$ cat config.mk
export PLATFORM = ihp-sg13g2
export DESIGN_NAME = param_queue_controller
export DESIGN_NICKNAME = d
export VERILOG_FILES = /design/src/rtl/param_queue_controller.sv
export SDC_FILE = /design/constraint.sdc
export NUM_CORES = 1
export LEC_CHECK = 0
export ABC_AREA = 1
export BUFFER_PORTS_ARGS = -buffer_cell sg13g2_buf_2
export CAP_MARGIN = 0
export CELL_PAD_IN_SITES_DETAIL_PLACEMENT = 0
export CELL_PAD_IN_SITES_GLOBAL_PLACEMENT = 1
export CORE_UTILIZATION = 35
export CTS_CLUSTER_SIZE = 7
export DETAILED_ROUTE_END_ITERATION = 10
export GPL_TIMING_DRIVEN = 0
export PLACE_DENSITY = 0.68
export SLEW_MARGIN = 15
export SYNTH_ARGS = -nofsm -noshare
export SYNTH_HDL_FRONTEND = slang
export SYNTH_SLANG_ARGS = --single-unit
$ cat constraint.sdc
create_clock -name clk -period 1.5 [get_ports clk]
set_clock_uncertainty 0.05 [all_clocks]
set_input_delay 0.3 -clock clk [delete_from_list [all_inputs] [get_ports clk]]
set_output_delay 0.3 -clock clk [all_outputs]
set_load 0.02 [all_outputs]
$ cat src/rtl/param_queue_controller.sv
// Parametrised first-word-fall-through FIFO queue controller with watermarks and flush.
// Optional sticky overflow/underflow flags are built when QUEUE_ERR_FLAGS_EN is defined.
module param_queue_controller #(
  parameter int WIDTH    = 8,
  parameter int DEPTH    = 8,
  parameter int AF_LEVEL = DEPTH - 2,
  parameter int AE_LEVEL = 1
) (
  input  logic                     clk,
  input  logic                     rst_n,
  input  logic                     flush,
  input  logic                     enq,
  input  logic                     deq,
  input  logic [WIDTH-1:0]         data_in,
  output logic [WIDTH-1:0]         data_out,
  output logic                     full,
  output logic                     empty,
  output logic                     almost_full,
  output logic                     almost_empty,
`ifdef QUEUE_ERR_FLAGS_EN
  input  logic                     err_clr,
  output logic                     overflow,
  output logic                     underflow,
`endif
  output logic [$clog2(DEPTH):0]   count
);

  localparam int AW = $clog2(DEPTH);
  localparam logic [AW:0] FULL_CNT = DEPTH[AW:0];
  localparam logic [AW:0] AF_CNT   = AF_LEVEL[AW:0];
  localparam logic [AW:0] AE_CNT   = AE_LEVEL[AW:0];

  if ((1 << AW) != DEPTH || DEPTH < 2) begin : g_bad_depth
    $fatal(1, "param_queue_controller: DEPTH must be a power of two >= 2");
  end
  if (AF_LEVEL > DEPTH) begin : g_bad_af
    $fatal(1, "param_queue_controller: AF_LEVEL must not exceed DEPTH");
  end

  logic [WIDTH-1:0] mem [DEPTH];
  logic [AW:0]      head;
  logic [AW:0]      tail;
  logic             deq_acc;
  logic             enq_acc;

  // A full queue can still take a word when the head leaves in the same cycle.
  assign deq_acc = deq && !empty;
  assign enq_acc = enq && (!full || deq_acc);

  always_ff @(posedge clk or negedge rst_n) begin
    if (!rst_n) begin
      head  <= '0;
      tail  <= '0;
      count <= '0;
    end else if (flush) begin
      head  <= '0;
      tail  <= '0;
      count <= '0;
    end else begin
      if (enq_acc) tail <= tail + 1'b1;
      if (deq_acc) head <= head + 1'b1;
      case ({enq_acc, deq_acc})
        2'b10:   count <= count + 1'b1;
        2'b01:   count <= count - 1'b1;
        default: count <= count;
      endcase
    end
  end

  // Storage is data-only: never reset, and left untouched by flush.
  always_ff @(posedge clk) begin
    if (enq_acc && !flush) mem[tail[AW-1:0]] <= data_in;
  end

  assign full         = (count == FULL_CNT);
  assign empty        = (count == '0);
  assign almost_full  = (count >= AF_CNT);
  assign almost_empty = (count <= AE_CNT);
  assign data_out     = empty ? '0 : mem[head[AW-1:0]];

`ifdef QUEUE_ERR_FLAGS_EN
  // Setting wins over err_clr so an error in the clearing cycle is not lost.
  always_ff @(posedge clk or negedge rst_n) begin
    if (!rst_n) begin
      overflow  <= 1'b0;
      underflow <= 1'b0;
    end else begin
      if (enq && !enq_acc) overflow <= 1'b1;
      else if (err_clr)    overflow <= 1'b0;
      if (deq && empty)    underflow <= 1'b1;
      else if (err_clr)    underflow <= 1'b0;
    end
  end
`endif

endmodule
# Yosys cells after proc, flatten, opt, wreduce, memory -nomap -nowiden
# Memory sizes are Yosys's and may differ from the RTL's.
# Index checks and enable logic that the tools add are counted.
# word_totals
word_cells	33
n_memories	1
latchBits	0
regBits	12
inputBits	13
romBits	0
output_inout_bits	16
ramBits	64
# mem_list
memory	words	word_bits	read_ports	rd_ports_with_merged_regs	write_ports	line	rtl
mem	8	8	1	0	1	40	logic [WIDTH-1:0] mem [DEPTH];
# classes
eq_ne	3
mul	0
n_addsub	4
bitwise_logic	0
order_cmp	2
mux	9
shifts	0
reduce_logical	11
div	0
# op_table
operator	count
$mux W4	5
$add A4 B1 Y4 const B	3
$mux W8	1
$pmux W4 S2	1
$eq A4 B4 Y1 const B	1
$ge A4 B3 Y1 const B	1
$le A4 B1 Y1 const B	1
$logic_not A4 Y1	1
$reduce_bool A2 Y1	2
$sub A4 B1 Y4 const B	1
$logic_and A1 B1 Y1	3
$logic_not A1 Y1	3
$reduce_bool A3 Y1	1
$eq A2 B1 Y1 const B	1
$eq A2 B2 Y1 const B	1
$mux W1	2
$logic_or A1 B1 Y1	1

# Longest topological paths before layout
# depth
depth_word	8
depth_mapped	10
depth_no_buf	9

# Worst setup path before layout
# Ideal clock, no wire load.
# synth_path
path_kind	flip-flop to output port
from	reg head[2]
to	out data_out[4]
t_required_ns	1.150
setup_slack_ns	0.268
n_path_buf	2
stages_incl_launch_ff	8
arrival_ns	0.882
path_cell_list	dfrbpq_1 buf_2 inv_1 buf_2 a21oi_1 o21ai_1 a21o_1 a21oi_1
# synth_between
elab_chain_cells	2
# synth_lines
element	line	rtl
start: declaration	41	logic [AW:0] head;
start signal: assignment	61	if (deq_acc) head <= head + 1'b1;
$mem_v2 Z8 W8	-	
$mux W8	79	assign data_out = empty ? '0 : mem[head[AW-1:0]];
end: declaration	15	output logic [WIDTH-1:0] data_out,
# No other way between the ends.

# Final worst setup path
# layout_path
from	reg head[2]
to	out data_out[6]
# Same word-level chain as after synthesis.

==> reports/results.tsv <==
metric	value	unit
Metal4 wire length	428	um
gpl congestion	0.478	
clk buf depth	2	
reg-to-reg startpoint	count[3]	
crit path DAT	1.34	ns
area share of the largest cell type after synthesis	54.7	%
die width	173	um
Worst Setup SP	head[2]	
minimum clock period	1.69	ns
first-pass GRT wire length	23100	um
DRT Pass-1 Iters	4	
Commonest cells post-synth	79 x o21ai_1, 74 x dfrbpq_1, 67 x nand2_1, 54 x a21oi_1, 48 x inv_1	
vias per inst	5.58	
synthesized area	6630	um2
drc violations	0	
worst-skew pair later-pin latency	0.34	ns
wire length on Metal2	8140	um
largest net degree at the start of global routing	17	
remaining global-route overflow	0	
clock slew at reported path FFs	0.03	ns
final wirelength	15500	um
H-Tree Depth	4	
Yosys top cell by area	dfrbpq_1	
total track usage	7.35	%
P_int	4.48	mW
WL Metal3	6950	um
Initial Util	35.5	%
HP Start	data_in[6]	
Finished Layout Cells	598	
status	finished, violations left	
Hold Crit Class	in -> reg	
RSZ-0062 raised after global routing	yes	
Clock power frac	23.4	%
CP startpoint kind	flip-flop	
register bit total from synthesis	74	
mean routed wirelength per cell	26.0	um
Tcrit/Tclk final	113	%
Slew HR	90.4	%
core footprint	18700	um2
max-fanout violation count	1	
Inst Count DP	538	
Max Freq	0.592	GHz
post-route setup slack	-0.189	ns
final setup vio count	8	
Cells after Synth	425	
Power, Total	5.80	mW
number of diodes	0	
CP required	1.15	ns
initial antenna violation count	0	
FP Rows	36	
Final Hold Vio Count	0	
Worst setup EP type	output pin	
Die Area	29800	um2
Pleak	662	nW
Reg power frac	54.3	%
Tap Count	0	
PwrDens	656	nW/um2
ys flop type	dfrbpq_1	
Max Transition Viols Final	0	
share of cells above drive strength 1	21.2	%
TritonCTS Buffers	17	
Initial DRC Count	179	
final core area utilization	47.4	%
failing checks	fanout limit, setup timing	
max cap viols	0	
WS Path Type	reg -> out	
Max VDD drop	8.49	mV
P&R area growth vs syn	33.5	%
clock root cell	buf_4	
Gate power share	22.3	%
Fin Hold WS	0.0916	ns
Psw	1.32	mW
setup TNS	-1.17	ns
Synth Warn #	1	
Avg Cell Area, Syn	15.6	um2
DP HPWL	11400	um
top cells by area, synth	dfrbpq_1 55%, o21ai_1 11%, a21oi_1 7.4%	
clk sinks	74	
crit-path max FO	8	
actual slew at the worst max-slew pin	0.242	ns
PortBufs	28	
Switching Share	22.8	%
vias	3339	
CTS tree	done	
I/O pin count	29	
Netlist cell types	27	
DIE HEIGHT	173	um
sequential share of the synthesized area	54.7	%
Routed Antenna Nets	0	
Nets	607	
R2R Setup Slk	0.12	ns
vias in the first global route	3350	
most frequent cell after synthesis	o21ai_1	
==> logic make-up (layout without fill, tap and decap cells) <==
family / count (synthesis) / after routing / synth area share (%)
and+or+nand+nor: 136 / 136 / 16.6
xor gates and xnor gates: 1 / 1 / 0.219
muxes: 2 / 2 / 0.548
other: 1 / 64 / 0.110
AOI/OAI and AO/OA: 145 / 145 / 20.5
DFF: 74 / 74 / 54.7
buffers and inverters: 66 / 176 / 7.36
==> worst max-delay path: stages, from the launching register on <==
cell and delay (ns):
dfrbpq_2 0.20, buf_8 0.09, buf_2 0.10, buf_8 0.10, o21ai_1 0.11, nand3_1 0.20
a21oi_2 0.10, buf_2 0.11
==> cells in the final DEF, fill, tap and decap left out, drive strengths merged <==
cell    instances
mux2            2
or2             1
nor3            9
buf           122
nand3           6
xor2            1
nand2          73
dfrbpq         74
nand2b          1
a21o            8
o21ai          79
a21oi          54
a22oi           2
nor2b           5
inv            54
nor2           35
a221oi          2
and2            1
nand4           5
tiehi          64
==> flip-flops by register name, indices dropped and copies added, names as in the netlist <==
register	cells
count	4
tail	3
mem	64
head	3
==> timing repair <==
action	CTS	global route
setup buffers	18	20
hold buffers	0	0
resized for setup	74	27
setup endpoints to repair	57	58
pin swaps	19	23
==> area by class of cell <==
cell class	instances	area, um2
plain buffers	17	318
clock buffers	17	392
clock inverters	6	32.7
fillers	1147	9830
inverters	48	281
multi-input cells	284	2610
flip-flops and latches	74	3630
tie cells	64	464
repair buffers	88	1120
==> final timing paths <==
| kind | end | cells after the start |
|---|---|---|
| worst min-delay path | mem[2][6] | 3 |
| worst max-delay path | data_out[6] | 7 |
| min in group asynchronous | tail[2] | 1 |
| max in group asynchronous | head[1] | 2 |
| worst max register to register | mem[1][5] | 11 |
| worst min register to register | mem[1][3] | 2 |
==> metal layers <==
layer   global-route usage (%)  up-vias  part of all wire, %
Metal1                       -     1756                    -
Metal2                    18.2     1514                   52
Metal3                    11.6       69                   45
Metal4                   0.276        0                  2.8
Metal5                       0        -                    0
==> power groups by stage <==
| stage | Combinational [mW] | Clock, mW | Sequential [mW] |
|---|---|---|---|
| final | 1.30 | 1.36 | 3.15 |
| after global routing | 1.41 | 1.49 | 3.17 |
| after CTS | 1.13 | 1.39 | 3.14 |
| after detailed placement | 0.888 | 0 | 3.17 |
| after global placement | 0.848 | 0 | 3.17 |
| after floorplan | 0.544 | 0 | 3.16 |
==> per-stage QoR <==
stage | worst slack [ns] | instance area, um2
global placement | -0.164 | 7340
CTS | -0.197 | 8510
detailed placement | -0.395 | 7500
global route | -0.269 | 8850
finish | -0.189 | 8850
floorplan | 0.268 | 7090
Note: power is estimated with default switching activity, not from simulation.
